==> config.mk <==
export PLATFORM = ihp-sg13g2
export DESIGN_NAME = zbt_write_arbiter
export DESIGN_NICKNAME = d
export VERILOG_FILES = /design/src/rtl/zbt_pkg.sv /design/src/rtl/zbt_wr_fifo.sv /design/src/rtl/zbt_write_arbiter.sv
export SDC_FILE = /design/constraint.sdc
export NUM_CORES = 1
export LEC_CHECK = 0
export BUFFER_PORTS_ARGS = -buffer_cell sg13g2_buf_2
export CORE_MARGIN = 30
export CORE_UTILIZATION = 57
export CTS_CLUSTER_SIZE = 6
export DETAILED_ROUTE_END_ITERATION = 12
export GPL_ROUTABILITY_DRIVEN = 1
export HOLD_SLACK_MARGIN = 0.08
export PLACE_DENSITY = 0.82
export RECOVER_POWER = 100
export SLEW_MARGIN = 20
export SYNTH_ARGS = -nofsm -noshare
export SYNTH_HDL_FRONTEND = slang
export SYNTH_SLANG_ARGS = --single-unit
==> constraint.sdc <==
create_clock -name i_clk -period 1.6 [get_ports i_clk]
set_input_delay 0.24 -clock i_clk [delete_from_list [all_inputs] [get_ports i_clk]]
set_output_delay 0.24 -clock i_clk [all_outputs]
set_load 0.005 [all_outputs]
==> src/rtl/zbt_pkg.sv <==
// Shared constants for the ZBT image-load path: bus widths, read latency,
// default image size and the arbiter state encoding.
package zbt_pkg;

  localparam int ZBT_ADDR_W        = 19;
  localparam int ZBT_DATA_W        = 36;
  localparam int ZBT_RD_LATENCY    = 2;
  localparam int IMG_WORDS_DEFAULT = 19200;

  localparam logic [1:0] ST_IDLE = 2'd0;
  localparam logic [1:0] ST_LOAD = 2'd1;
  localparam logic [1:0] ST_DONE = 2'd2;

endpackage

==> src/rtl/zbt_wr_fifo.sv <==
// Small synchronous FIFO buffering packed words while the display owns the ZBT.
// Pointers carry one extra wrap bit so full and empty are distinguishable.
module zbt_wr_fifo
  import zbt_pkg::*;
#(
  parameter int DEPTH = 4
) (
  input  logic                  i_clk,
  input  logic                  i_reset,
  input  logic                  i_push,
  input  logic                  i_pop,
  input  logic                  i_flush,
  input  logic [ZBT_DATA_W-1:0] i_data,
  output logic [ZBT_DATA_W-1:0] o_data,
  output logic                  o_full,
  output logic                  o_empty
);

  localparam int PTR_W = (DEPTH > 1) ? $clog2(DEPTH) : 1;

  logic [ZBT_DATA_W-1:0] r_mem [DEPTH];
  logic [PTR_W:0]        r_wrPtr;
  logic [PTR_W:0]        r_rdPtr;

  assign o_empty = (r_wrPtr == r_rdPtr);
  assign o_full  = (r_wrPtr[PTR_W] != r_rdPtr[PTR_W]) &&
                   (r_wrPtr[PTR_W-1:0] == r_rdPtr[PTR_W-1:0]);
  assign o_data  = r_mem[r_rdPtr[PTR_W-1:0]];

  // Flush discards everything, including a push arriving in the same cycle.
  always_ff @(posedge i_clk) begin
    if (i_reset || i_flush) begin
      r_wrPtr <= '0;
      r_rdPtr <= '0;
    end else begin
      if (i_push) r_wrPtr <= r_wrPtr + 1'b1;
      if (i_pop)  r_rdPtr <= r_rdPtr + 1'b1;
    end
  end

  always_ff @(posedge i_clk) begin
    if (i_push && !i_flush) r_mem[r_wrPtr[PTR_W-1:0]] <= i_data;
  end

endmodule

==> src/rtl/zbt_write_arbiter.sv <==
// Shares one ZBT port between display reads (absolute priority) and buffered
// image-load writes, tracking load progress through IDLE/LOAD/DONE.
module zbt_write_arbiter
  import zbt_pkg::*;
#(
  parameter int IMG_WORDS  = IMG_WORDS_DEFAULT,
  parameter int FIFO_DEPTH = 4
) (
  input  logic                  i_clk,
  input  logic                  i_reset,
  input  logic                  i_start,
  input  logic                  i_wr_valid,
  input  logic [ZBT_DATA_W-1:0] i_wr_data,
  input  logic                  i_rd_req,
  input  logic [ZBT_ADDR_W-1:0] i_rd_addr,
  output logic                  o_rd_valid,
  output logic [ZBT_DATA_W-1:0] o_rd_data,
  output logic [ZBT_ADDR_W-1:0] o_zbt_addr,
  output logic                  o_zbt_we,
  output logic [ZBT_DATA_W-1:0] o_zbt_wdata,
  input  logic [ZBT_DATA_W-1:0] i_zbt_rdata,
  output logic                  o_busy,
  output logic                  o_done,
  output logic                  o_overflow
);

  localparam logic [ZBT_ADDR_W-1:0] LAST_ADDR = ZBT_ADDR_W'(IMG_WORDS - 1);

  logic [1:0]              r_state;
  logic [ZBT_ADDR_W-1:0]   r_wrAddr;
  logic [ZBT_RD_LATENCY:0] r_rdPipe;

  logic                  w_load;
  logic                  w_issueWrite;
  logic                  w_lastWrite;
  logic                  w_push;
  logic                  w_drop;
  logic                  w_flush;
  logic [ZBT_DATA_W-1:0] w_fifoData;
  logic                  w_fifoFull;
  logic                  w_fifoEmpty;

  // A start cycle never writes: the FIFO is being flushed underneath it.
  assign w_load       = (r_state == ST_LOAD);
  assign w_issueWrite = w_load && !i_start && !i_rd_req && !w_fifoEmpty;
  assign w_lastWrite  = w_issueWrite && (r_wrAddr == LAST_ADDR);
  assign w_push       = w_load && !i_start && i_wr_valid && (!w_fifoFull || w_issueWrite);
  assign w_drop       = w_load && !i_start && i_wr_valid && w_fifoFull && !w_issueWrite;
  assign w_flush      = i_start || w_lastWrite;
  assign o_busy       = w_load;

  zbt_wr_fifo #(
    .DEPTH(FIFO_DEPTH)
  ) u_fifo (
    .i_clk   (i_clk),
    .i_reset (i_reset),
    .i_push  (w_push),
    .i_pop   (w_issueWrite),
    .i_flush (w_flush),
    .i_data  (i_wr_data),
    .o_data  (w_fifoData),
    .o_full  (w_fifoFull),
    .o_empty (w_fifoEmpty)
  );

  always_ff @(posedge i_clk) begin
    if (i_reset) begin
      r_state    <= ST_IDLE;
      r_wrAddr   <= '0;
      o_done     <= 1'b0;
      o_overflow <= 1'b0;
    end else if (i_start) begin
      r_state    <= ST_LOAD;
      r_wrAddr   <= '0;
      o_done     <= 1'b0;
      o_overflow <= 1'b0;
    end else begin
      if (w_lastWrite) begin
        r_state <= ST_DONE;
        o_done  <= 1'b1;
      end else if (w_issueWrite) begin
        r_wrAddr <= r_wrAddr + ZBT_ADDR_W'(1);
      end
      if (w_drop) o_overflow <= 1'b1;
    end
  end

  // Idle cycles only drop the write enable; address and data hold.
  always_ff @(posedge i_clk) begin
    if (i_reset) begin
      o_zbt_addr  <= '0;
      o_zbt_we    <= 1'b0;
      o_zbt_wdata <= '0;
    end else if (i_rd_req) begin
      o_zbt_addr <= i_rd_addr;
      o_zbt_we   <= 1'b0;
    end else if (w_issueWrite) begin
      o_zbt_addr  <= r_wrAddr;
      o_zbt_we    <= 1'b1;
      o_zbt_wdata <= w_fifoData;
    end else begin
      o_zbt_we <= 1'b0;
    end
  end

  // One stage per edge of ZBT latency plus the address launch, then capture.
  always_ff @(posedge i_clk) begin
    if (i_reset) begin
      r_rdPipe   <= '0;
      o_rd_valid <= 1'b0;
      o_rd_data  <= '0;
    end else begin
      r_rdPipe   <= {r_rdPipe[ZBT_RD_LATENCY-1:0], i_rd_req};
      o_rd_valid <= r_rdPipe[ZBT_RD_LATENCY];
      if (r_rdPipe[ZBT_RD_LATENCY]) o_rd_data <= i_zbt_rdata;
    end
  end

endmodule

==> impl_table.tex, run 1 <==
\begin{tabular}{lr}
\hline
Metric & Value \\
\hline
\multicolumn{2}{l}{\textbf{Setup path}} \\
Endpoint of the most critical register-to-register path & u\_fifo.r\_mem[1][31] \\
R2R cell count & 7 \\
Kind of launch point of the worst setup path & flip-flop \\
Arrival time of data at the critical path endpoint & 1740 ps \\
Worst path required time & 1790 ps \\
Cell chain of the critical path & inv\_1 > nor4\_1 > nand4\_1 > o21ai\_1 > buf\_4 > buf\_4 > mux2\_1 \\
Max incr delay on CP & 240 ps \\
CP max FO & 6 \\
Critical path endpoint category & flip-flop \\
CP top delay family & simple AND/OR/NAND/NOR gates \\
Slowest stage cell, crit path & nor4\_1 \\
Number of buffer and inverter instances along the worst setup path & 3 \\
Source of the worst register-to-register timing path & r\_wrAddr[9] \\
Most prevalent standard cell on the critical path & buf\_4 \\
Critical path class & flip-flop to flip-flop \\
R2R Setup Slk & 50 ps \\
\multicolumn{2}{l}{\textbf{Layout}} \\
Ratio of cells with drive above 1 in the final layout & 0.119 \\
Finished Core Util & 0.738 \\
Layout filler cell count & 1616 \\
Count of inserted antenna diode cells & 0 \\
NumNets Final & 1673 \\
Synth-to-Final Area Change & 28.2\% \\
Area occupied by multi-input gates & 8230 µm² \\
Storage element area & 13100 µm² \\
Finished Layout Cells & 1579 \\
\multicolumn{2}{l}{\textbf{Outcome}} \\
Run status & finished, final reports clean \\
\multicolumn{2}{l}{\textbf{Die}} \\
Placeable core area & 38800 µm² \\
Number of top-level pins & 192 \\
Site row count & 52 \\
Starting utilization of the core area & 0.576 \\
Vertical die dimension & 258 µm \\
Count of inserted tapcells & 0 \\
Die Span X & 258 µm \\
Full die area & 66500 µm² \\
\multicolumn{2}{l}{\textbf{Global route}} \\
Number of global-route vias before repair & 9250 \\
Largest net degree at the start of global routing & 9 \\
Number of antenna violations at the first check in global routing & 0 \\
GR Util All Layers & 0.0862 \\
First-pass GRT wire length & 66400 µm \\
Aggregate global routing overflow & 0 \\
\multicolumn{2}{l}{\textbf{Drt}} \\
Detailed-routing iteration count for the pre-antenna-repair pass & 6 \\
Final antenna-violating net count & 0 \\
Number of vias per cell after detailed routing & 5.56 \\
Wire length after detailed routing & 44700 µm \\
Via Count & 8775 \\
Routed WL per cell & 28.3 µm \\
DRC violation count after routing & 0 \\
Initial drt markers & 392 \\
\multicolumn{2}{l}{\textbf{CTS}} \\
Root buffer selected by CTS & buf\_8 \\
Worst-Skew Late Latency & 320 ps \\
CTS H-tree lvls & 3 \\
CTS tree & done \\
Clk sink count & 268 \\
Clock input transition at the sequential cells of the worst setup and hold paths & 20 ps \\
CTS buffer count & 54 \\
Clock tree buffer depth & 3 \\
\multicolumn{2}{l}{\textbf{Logic synthesis}} \\
Post-synthesis instance total & 1009 \\
Share of the synthesized area in the top cell type & 0.588 \\
Synthesis-stage register bit count & 268 \\
Mean area per synthesized cell & 22.1 µm² \\
Distinct cell type count after synthesis & 30 \\
Total number of yosys warnings & 1 \\
Leading area contributor after synthesis & dfrbpq\_1 \\
Share of the yosys chip area belonging to registers & 0.588 \\
Top area cells in the synthesized netlist & dfrbpq\_1 59\%, mux2\_1 12\%, mux4\_1 6.1\%, nand2\_1 3.9\%, a21oi\_1 3.7\% \\
Mapped Area & 22300 µm² \\
\multicolumn{2}{l}{\textbf{STA}} \\
RSZ-0062 raised after global routing & true \\
Setup-failing EPs final & 0 \\
Max Freq & 646 MHz \\
Fraction of the cycle the final worst path needs & 0.967 \\
Shortest clock period the worst path allows after layout & 1550 ps \\
Worst setup slack after layout & 52.5 ps \\
Max-slew violation total from the final report & 0 \\
Tightest slew margin relative to the limit & 0.831 \\
Slew at the pin closest to its max-slew limit & 423 ps \\
Endpoints failing hold & 0 \\
Max-fanout violation count & 0 \\
Worst setup skew after layout & 8.66 ps \\
\multicolumn{2}{l}{\textbf{Pwr}} \\
Post-layout power & 17.3 mW \\
Power per cell area & 604 nW/µm² \\
Net switching power of the design & 2.59 mW \\
Switching part of the total power & 0.150 \\
Part of the power in the clock network & 0.397 \\
Part of the total power dissipated in sequential elements & 0.557 \\
Max rail drop VDD & 20100 µV \\
Combinational cell fraction of total power & 0.046 \\
Static power due to leakage & 835 nW \\
Internal power & 14.7 mW \\
\multicolumn{2}{l}{\textbf{Placement}} \\
Final HPWL from detailed placement & 34000 µm \\
Worst setup timing slack at the placement stage & 59.7 ps \\
Gpl congestion & 0.584 \\
Cells after DPL & 1509 \\
Port buffer count & 191 \\
\multicolumn{2}{l}{\textbf{Flow run}} \\
Count of max-cap constraint violations & 0 \\
\multicolumn{2}{l}{\textbf{Min path}} \\
Classification of the worst-slack hold path & input pin to flip-flop \\
Worst min-delay path startpoint & i\_zbt\_rdata[3] \\
Number of cells traversed by the worst hold path & 3 \\
Endpoint with the worst hold slack & o\_rd\_data[3] \\
\hline
\end{tabular}
-- cell usage after synthesis, drive strengths merged --
cell type  number
a21oi          91
and2            7
and3           21
and4            5
buf            86
dfrbpq        268
inv            12
mux2          151
mux4           36
nand2         120
nand2b         58
nand3          49
nand3b          4
nand4          12
nor2           21
nor2b           3
nor3           14
nor4            5
o21ai          32
or3             3
tiehi           1
xnor2           7
xor2            3
-- power by group through the flow --
stage | registers [mW] | clock network [mW] | logic, mW
after global routing | 9.66 | 7.16 | 0.869
after floorplan | 9.66 | 0 | 0.539
after detailed placement | 9.71 | 0 | 0.767
final | 9.64 | 6.87 | 0.798
after global placement | 9.69 | 0 | 0.756
after CTS | 9.64 | 6.90 | 0.787
-- final cells by class --
type,count,share of cell area
clock buffers,57,0.0834
clock inverters,1,0.000253
inverters,12,0.00228
multi-input cells,642,0.287
flip-flops and latches,268,0.459
tie cells,268,0.0679
repair buffers,331,0.100
-- kinds of logic (layout without fill, tap and decap cells) --
group                  count (synthesis)  count (layout)  share of synthesized area
XOR/XNOR                              10              10                    0.00650
flip-flops                           268             268                      0.588
AO/OA/AOI/OAI                        123             123                     0.0500
AND/OR/NAND/NOR                      322             322                      0.127
multiplexers                         187             187                      0.184
other                                  1             268                   0.000325
buffers and inverters                 98             401                     0.0440
-- layer usage --
metal	up-vias	GRT usage	part of all wire	wire length, µm
Metal1	4668	-	-	-
Metal2	3976	0.210	0.53	23800
Metal3	131	0.142	0.46	20400
Metal4	0	0	0.011	502
Metal5	-	0	0	0
-- stage by stage --
step,instance area (µm²),hold WS [ps],setup TNS (ps)
after floorplan,24300,246,0
after global placement,26200,250,0
after detailed placement,26200,250,0
after CTS,28700,83.3,0
after global routing,28600,80.3,-397
final,28600,104,0
-- worst reg2reg max path, stage by stage (launching register included) --
cell	delay, ps
dfrbpq_1	200
inv_1	90
nor4_1	240
nand4_1	220
o21ai_1	190
buf_4	160
buf_4	130
mux2_1	180
-- worst max path at each step --
stage,start,to,slack [ps],cells after the start
after CTS,r_wrAddr[6],u_fifo.r_mem[1][31],20,7
after global routing,u_fifo.r_wrPtr[0],r_wrAddr[12],-40,8
after floorplan,i_start,u_fifo.r_mem[3][25],190,9
after global placement,i_start,u_fifo.r_mem[0][33],90,9
after detailed placement,i_start,u_fifo.r_mem[0][34],60,9
final,r_wrAddr[9],u_fifo.r_mem[1][31],50,7
-- cell usage in the layout (no fill, tap or decap), drive strengths merged --
cell type / instances
buf: 380
tiehi: 268
dfrbpq: 268
mux2: 151
nand2: 120
a21oi: 91
nand2b: 58
nand3: 49
mux4: 36
o21ai: 32
nor2: 21
and3: 21
nor3: 14
inv: 13
nand4: 12
dlygate4sd3: 8
xnor2: 7
and2: 7
and4: 5
nor4: 5
nand3b: 4
nor2b: 3
xor2: 3
or3: 3
-- registers in the layout (all words and copies together), names as in the netlist --
signal / cells
u_fifo.r_mem: 144
o_rd_data: 36
o_zbt_wdata: 36
r_wrAddr: 19
u_fifo.r_wrPtr: 3
u_fifo.r_rdPtr: 3
r_rdPipe: 3
r_state: 2
o_rd_valid: 1
o_zbt_we: 1
o_overflow: 1
o_zbt_addr: 19
-- timing repair --
item                                    in CTS  in global routing
endpoints found under the setup margin       0                107
hold buffers                                 6                  2
hold endpoints to repair                     6                  2
gates resized for setup                      0                  8
setup buffers                                0                  4
(Power assumes the default switching activity.)
==> run 2, diff against run 1 <==
Settings changed: CORE_UTILIZATION 57 to 55, PLACE_DENSITY 0.82 to 0.8.
==> impl_table.tex, run 2 (synthesis gave the netlist of run 1 again) <==
\begin{tabular}{lr}
\hline
Metric & Value \\
\hline
\multicolumn{2}{l}{\textbf{STA}} \\
Final total negative setup slack & 0 ps (unchanged) \\
Worst setup skew after layout & 8.18 ps (was 8.66 ps) \\
Fraction of the cycle the final worst path needs & 0.967 (about the same) \\
Endpoints failing hold & 0 (unchanged) \\
Max-slew violation total from the final report & 0 (unchanged) \\
Setup-failing EPs final & 0 (unchanged) \\
Slew at the pin closest to its max-slew limit & 447 ps (was 423 ps) \\
Max-fanout violation count & 0 (unchanged) \\
Shortest clock period the worst path allows after layout & 1550 ps (about the same) \\
Tightest slew margin relative to the limit & 0.822 (was 0.831) \\
Max Freq & 646 MHz (about the same) \\
RSZ-0062 raised after global routing & true (unchanged) \\
\multicolumn{2}{l}{\textbf{Global route}} \\
Number of antenna violations at the first check in global routing & 0 (unchanged) \\
Largest net degree at the start of global routing & 9 (unchanged) \\
First-pass GRT wire length & 64900 µm (was 66400 µm) \\
Aggregate global routing overflow & 0 (unchanged) \\
GR Util All Layers & 0.0808 (was 0.0862) \\
Number of global-route vias before repair & 9183 (was 9250) \\
\multicolumn{2}{l}{\textbf{Setup path}} \\
Worst path required time & 1790 ps (about the same) \\
Critical path endpoint category & flip-flop (unchanged) \\
Critical path class & flip-flop to flip-flop (unchanged) \\
CP max FO & 8 (was 6) \\
Slowest stage cell, crit path & o21ai\_1 (was nor4\_1) \\
Cell chain of the critical path & nand4\_1 > nor3\_2 > nand4\_1 > o21ai\_1 > buf\_8 > buf\_16 > mux2\_1 (was inv\_1 > nor4\_1 > nand4\_1 > o21ai\_1 > buf\_4 > buf\_4 > mux2\_1) \\
Most prevalent standard cell on the critical path & nand4\_1 (was buf\_4) \\
Arrival time of data at the critical path endpoint & 1740 ps (about the same) \\
Max incr delay on CP & 240 ps (about the same) \\
Kind of launch point of the worst setup path & flip-flop (unchanged) \\
\multicolumn{2}{l}{\textbf{Flow run}} \\
Count of max-cap constraint violations & 0 (unchanged) \\
\multicolumn{2}{l}{\textbf{CTS}} \\
Root buffer selected by CTS & buf\_8 (unchanged) \\
Worst-Skew Late Latency & 320 ps (about the same) \\
CTS tree & done (unchanged) \\
Clk sink count & 268 (unchanged) \\
CTS H-tree lvls & 3 (unchanged) \\
Clock input transition at the sequential cells of the worst setup and hold paths & 20 ps (about the same) \\
CTS buffer count & 54 (unchanged) \\
Clock tree buffer depth & 3 (unchanged) \\
\multicolumn{2}{l}{\textbf{Drt}} \\
Detailed-routing iteration count for the pre-antenna-repair pass & 4 (was 6) \\
Via Count & 8699 (was 8775) \\
Initial drt markers & 410 (was 392) \\
Number of vias per cell after detailed routing & 5.54 (was 5.56) \\
Final antenna-violating net count & 0 (unchanged) \\
DRC violation count after routing & 0 (unchanged) \\
Wire length after detailed routing & 43100 µm (was 44700 µm) \\
Routed WL per cell & 27.5 µm (was 28.3 µm) \\
\multicolumn{2}{l}{\textbf{Layout}} \\
Synth-to-Final Area Change & 28.0\% (was 28.2\%) \\
Count of inserted antenna diode cells & 0 (unchanged) \\
Most common cell after layout, fill and taps aside & tiehi (unchanged) \\
Layout filler cell count & 1762 (was 1616) \\
Final non-filler cell area & 28600 µm² (about the same) \\
Finished Layout Cells & 1569 (was 1579) \\
Ratio of cells with drive above 1 in the final layout & 0.125 (was 0.119) \\
Most frequent cells in the layout & 268 x tiehi, 264 x dfrbpq\_1, 193 x buf\_1 (was 268 x tiehi, 267 x dfrbpq\_1, 200 x buf\_1) \\
Max FFs per register & 144 (unchanged) \\
NumNets Final & 1663 (was 1673) \\
\multicolumn{2}{l}{\textbf{Min path}} \\
Classification of the worst-slack hold path & input pin to flip-flop (unchanged) \\
\multicolumn{2}{l}{\textbf{Placement}} \\
Port buffer count & 191 (unchanged) \\
Cells after DPL & 1498 (was 1509) \\
Post-Place Cell Area & 26000 µm² (was 26200 µm²) \\
Final HPWL from detailed placement & 33400 µm (was 34000 µm) \\
Gpl congestion & 0.590 (was 0.584) \\
\multicolumn{2}{l}{\textbf{Pwr}} \\
Power per cell area & 604 nW/µm² (about the same) \\
Max rail drop VDD & 11300 µV (was 20100 µV) \\
Post-layout power & 17.3 mW (about the same) \\
Static power due to leakage & 928 nW (was 835 nW) \\
\multicolumn{2}{l}{\textbf{Die}} \\
Number of top-level pins & 192 (unchanged) \\
Placeable core area & 40300 µm² (was 38800 µm²) \\
Site row count & 53 (was 52) \\
Starting utilization of the core area & 0.554 (was 0.576) \\
Vertical die dimension & 262 µm (was 258 µm) \\
Full die area & 68400 µm² (was 66500 µm²) \\
Count of inserted tapcells & 0 (unchanged) \\
Die Span X & 262 µm (was 258 µm) \\
\multicolumn{2}{l}{\textbf{Outcome}} \\
Run status & finished, final reports clean (unchanged) \\
\hline
\end{tabular}
-- run 2: cell count changes in the layout (fill, tap and decap cells not counted), moves of 4 or more --
cell,delta
buf_2,+9
buf_4,-5
buf_16,+4
buf_8,-4
buf_1,-7
dlygate4sd3_1,-7
-- run 2: per-layer routing --
layer | track usage | wire length (µm) | vias up | part of all wire
Metal1 | - | - | 4650 | -
Metal2 | 0.196 | 23000 | 3947 | 0.53
Metal3 | 0.134 | 19500 | 102 | 0.45
Metal4 | 0 | 556 | 0 | 0.013
Metal5 | 0 | 0 | - | 0
-- run 2: final timing paths --
path | endpoint | slack (ps) | cells after the start | from
setup / recovery | u_fifo.r_mem[1][24] | 50 | 7 | r_wrAddr[6]
hold / removal | o_rd_data[24] | 100 | 3 | i_zbt_rdata[24]
setup reg to reg | u_fifo.r_mem[1][24] | 50 | 7 | r_wrAddr[6]
hold reg to reg | r_rdPipe[1] | 260 | 1 | r_rdPipe[0]
-- run 2: layout make-up --
| cell class | instances | area, µm² | area share |
|---|---|---|---|
| clock inverter | 1 | 7.26 | 0.000254 |
| inverter | 12 | 65.3 | 0.00229 |
| multi-input combinational | 642 | 8230 | 0.288 |
| clock buffer | 57 | 2390 | 0.0836 |
| sequential | 268 | 13100 | 0.460 |
| tie | 268 | 1950 | 0.0681 |
| timing repair buffer | 321 | 2800 | 0.0980 |
-- run 2: critical path, delay by kind of cell, from the launching register on --
| kind | cells | cell delay [ps] |
|---|---|---|
| buf+inv | 2 | 280 |
| mux | 1 | 160 |
| flops | 1 | 230 |
| compound gates | 1 | 240 |
| simple gates | 3 | 530 |
-- run 2: power breakdown --
part | switching, mW | total, mW | internal [mW]
sequential | 0.114 | 9.63 | 9.52
combinational | 0.323 | 0.771 | 0.447
clock | 2.13 | 6.87 | 4.74
-- run 2: stage by stage --
stage | hold slack (ps) | setup WS (ps) | util
CTS | 81.5 | 0.939 | 0.706
detailed placement | 250 | -23.4 | 0.647
floorplan | 246 | 185 | -
finish | 105 | 52.7 | 0.709
global placement | 249 | 58.3 | 0.647
global route | 81.9 | -38.8 | 0.709
-- run 2: what timing repair did --
item	4_1_cts	5_1_grt
pin swaps	3	8
setup endpoints to repair	19	97
resized for setup	0	27
hold buffers	0	1
setup buffers	2	10
hold endpoints to repair	0	1
gates cloned	0	0
==> run 3, diff against run 2 <==
Settings changed: BUFFER_PORTS_ARGS -buffer_cell sg13g2_buf_2 to -buffer_cell sg13g2_buf_4, CTS_CLUSTER_SIZE 6 to 7.
==> impl_table.tex, run 3 (synthesis gave the netlist of run 1 again) <==
\begin{tabular}{lr}
\hline
Metric & Value \\
\hline
\multicolumn{2}{l}{\textbf{CTS}} \\
Root buffer selected by CTS & buf\_8 (unchanged) \\
Clock input transition at the sequential cells of the worst setup and hold paths & 20 ps (about the same) \\
CTS buffer count & 48 (was 54) \\
CTS H-tree lvls & 3 (unchanged) \\
CTS tree & done (unchanged) \\
Worst-Skew Late Latency & 300 ps (was 320 ps) \\
Clk sink count & 268 (unchanged) \\
Clock tree buffer depth & 3 (unchanged) \\
\multicolumn{2}{l}{\textbf{Setup path}} \\
Critical path endpoint category & flip-flop (unchanged) \\
Arrival time of data at the critical path endpoint & 1690 ps (was 1740 ps) \\
Worst path required time & 1780 ps (was 1790 ps) \\
CP max FO & 8 (unchanged) \\
Kind of launch point of the worst setup path & flip-flop (unchanged) \\
Critical path class & flip-flop to flip-flop (unchanged) \\
\multicolumn{2}{l}{\textbf{Drt}} \\
DRC violation count after routing & 0 (unchanged) \\
Number of vias per cell after detailed routing & 5.56 (was 5.54) \\
Final antenna-violating net count & 0 (unchanged) \\
Routed length on Metal2 & 23000 µm (about the same) \\
Via Count & 8656 (was 8699) \\
Detailed-routing iteration count for the pre-antenna-repair pass & 4 (unchanged) \\
Total length of routed Metal4 wires & 870 µm (was 556 µm) \\
Routed WL per cell & 28.2 µm (was 27.5 µm) \\
Wire length after detailed routing & 44000 µm (was 43100 µm) \\
Initial drt markers & 524 (was 410) \\
Metal3 Wirelength & 20200 µm (was 19500 µm) \\
\multicolumn{2}{l}{\textbf{Placement}} \\
Gpl congestion & 0.590 (about the same) \\
Cells after DPL & 1502 (was 1498) \\
Post-Place Cell Area & 27200 µm² (was 26000 µm²) \\
Final HPWL from detailed placement & 34800 µm (was 33400 µm) \\
Port buffer count & 191 (unchanged) \\
\multicolumn{2}{l}{\textbf{STA}} \\
Max Freq & 664 MHz (was 646 MHz) \\
Tightest slew margin relative to the limit & 0.846 (was 0.822) \\
Shortest clock period the worst path allows after layout & 1510 ps (was 1550 ps) \\
Setup-failing EPs final & 0 (unchanged) \\
Max-slew violation total from the final report & 0 (unchanged) \\
Final total negative setup slack & 0 ps (unchanged) \\
Worst setup skew after layout & 8.30 ps (was 8.18 ps) \\
Fraction of the cycle the final worst path needs & 0.942 (was 0.967) \\
Endpoints failing hold & 0 (unchanged) \\
Worst slack on hold paths & 113 ps (was 105 ps) \\
Slew at the pin closest to its max-slew limit & 387 ps (was 447 ps) \\
Max-fanout violation count & 0 (unchanged) \\
\multicolumn{2}{l}{\textbf{Die}} \\
Die Span X & 262 µm (unchanged) \\
Full die area & 68400 µm² (unchanged) \\
Number of top-level pins & 192 (unchanged) \\
Placeable core area & 40300 µm² (unchanged) \\
Starting utilization of the core area & 0.554 (unchanged) \\
Count of inserted tapcells & 0 (unchanged) \\
Vertical die dimension & 262 µm (unchanged) \\
Site row count & 53 (unchanged) \\
\multicolumn{2}{l}{\textbf{Pwr}} \\
Switching part of the total power & 0.148 (was 0.149) \\
Internal power & 14.1 mW (was 14.7 mW) \\
Power per cell area & 571 nW/µm² (was 604 nW/µm²) \\
Net switching power of the design & 2.45 mW (was 2.56 mW) \\
Max rail drop VDD & 9670 µV (was 11300 µV) \\
Combinational cell fraction of total power & 0.051 (was 0.045) \\
Static power due to leakage & 908 nW (was 928 nW) \\
Part of the total power dissipated in sequential elements & 0.580 (was 0.558) \\
Part of the power in the clock network & 0.369 (was 0.398) \\
\multicolumn{2}{l}{\textbf{Global route}} \\
First-pass GRT wire length & 67300 µm (was 64900 µm) \\
Number of antenna violations at the first check in global routing & 0 (unchanged) \\
Largest net degree at the start of global routing & 9 (unchanged) \\
Number of global-route vias before repair & 9331 (was 9183) \\
Metal2 usage & 0.202 (was 0.196) \\
Routing usage on Metal4 & 0.000750 (was 0) \\
Aggregate global routing overflow & 0 (unchanged) \\
Busiest grt layer & Metal2 (unchanged) \\
GR Util All Layers & 0.0835 (was 0.0808) \\
Metal3 Track Usage GR & 0.138 (was 0.134) \\
\multicolumn{2}{l}{\textbf{Layout}} \\
Area occupied by multi-input gates & 8230 µm² (about the same) \\
Ratio of cells with drive above 1 in the final layout & 0.116 (was 0.125) \\
Storage element area & 13100 µm² (about the same) \\
Layout filler cell count & 1690 (was 1762) \\
Max FFs per register & 144 (unchanged) \\
Synth-to-Final Area Change & 30.3\% (was 28.0\%) \\
NumNets Final & 1654 (was 1663) \\
Most frequent cells in the layout & 268 x dfrbpq\_1, 268 x tiehi, 151 x mux2\_1 (was 268 x tiehi, 264 x dfrbpq\_1, 193 x buf\_1) \\
Count of inserted antenna diode cells & 0 (unchanged) \\
Finished Layout Cells & 1558 (was 1569) \\
Final non-filler cell area & 29100 µm² (was 28600 µm²) \\
\multicolumn{2}{l}{\textbf{Outcome}} \\
Run status & finished, final reports clean (unchanged) \\
\multicolumn{2}{l}{\textbf{Min path}} \\
Classification of the worst-slack hold path & input pin to flip-flop (unchanged) \\
\multicolumn{2}{l}{\textbf{Flow run}} \\
Count of max-cap constraint violations & 0 (unchanged) \\
\hline
\end{tabular}
run 3: cell types whose count changed in the layout (fill, tap and decap cells not counted), sizes merged:
cell | previous run | this run
dlygate4sd2 | 0 | 69
dlygate4sd3 | 1 | 0
buf | 377 | 299
inv | 13 | 12
run 3: power by group through the flow:
stage          combinational [mW]  sequential [mW]  clock, mW
5_1_grt                     0.918             9.65       6.44
4_1_cts                     0.848             9.64       6.18
3_5_place_dp                0.839             9.71          0
3_3_place_gp                0.825             9.70          0
2_1_floorplan               0.539             9.66          0
6_report                    0.843             9.63       6.13
run 3: path summary, 6_finish.rpt:
path / cells after the start / slack, ps / from / end
worst max-delay path: 7 / 90 / r_wrAddr[7] / u_fifo.r_mem[1][8]
worst max register to register: 7 / 90 / r_wrAddr[7] / u_fifo.r_mem[1][8]
worst min register to register: 1 / 260 / r_rdPipe[1] / r_rdPipe[2]
worst min-delay path: 3 / 110 / i_zbt_rdata[0] / o_rd_data[0]
run 3: worst max-delay path, cell delays in order, from the launching register on:
cell and delay [ps]:
dfrbpq_1 210, nand4_1 200, nor3_2 160, nand4_1 180, o21ai_1 180, buf_8 130, buf_4 140, mux2_1 180
run 3: layout make-up:
class / count / area share
repair buffers: 318 / 0.125
multi-input cells: 642 / 0.283
flip-flops and latches: 268 / 0.451
tie cells: 268 / 0.0669
inverters: 12 / 0.00225
clock buffers: 50 / 0.0712
run 3: through the flow:
stage               worst slack (ps)  total power [mW]  utilization
finish                          93.0              16.6        0.722
global route                   -24.2              17.0        0.722
CTS                             30.5              16.7        0.725
detailed placement              38.7              10.5        0.674
global placement                94.4              10.5        0.674
floorplan                        185              10.2            -
run 3: what timing repair did:
item / in CTS / in global routing
gates resized for setup: 0 / 9
setup buffers: 0 / 6
setup endpoints to repair: 0 / 104
endpoints found under the hold margin: 0 / 0
hold buffers: 0 / 0
run 3: routing by layer:
metal / share of wire / up-vias
Metal4: 0.020 / 0
Metal2: 0.52 / 3874
Metal1: - / 4629
Metal3: 0.46 / 153
Metal5: 0 / -
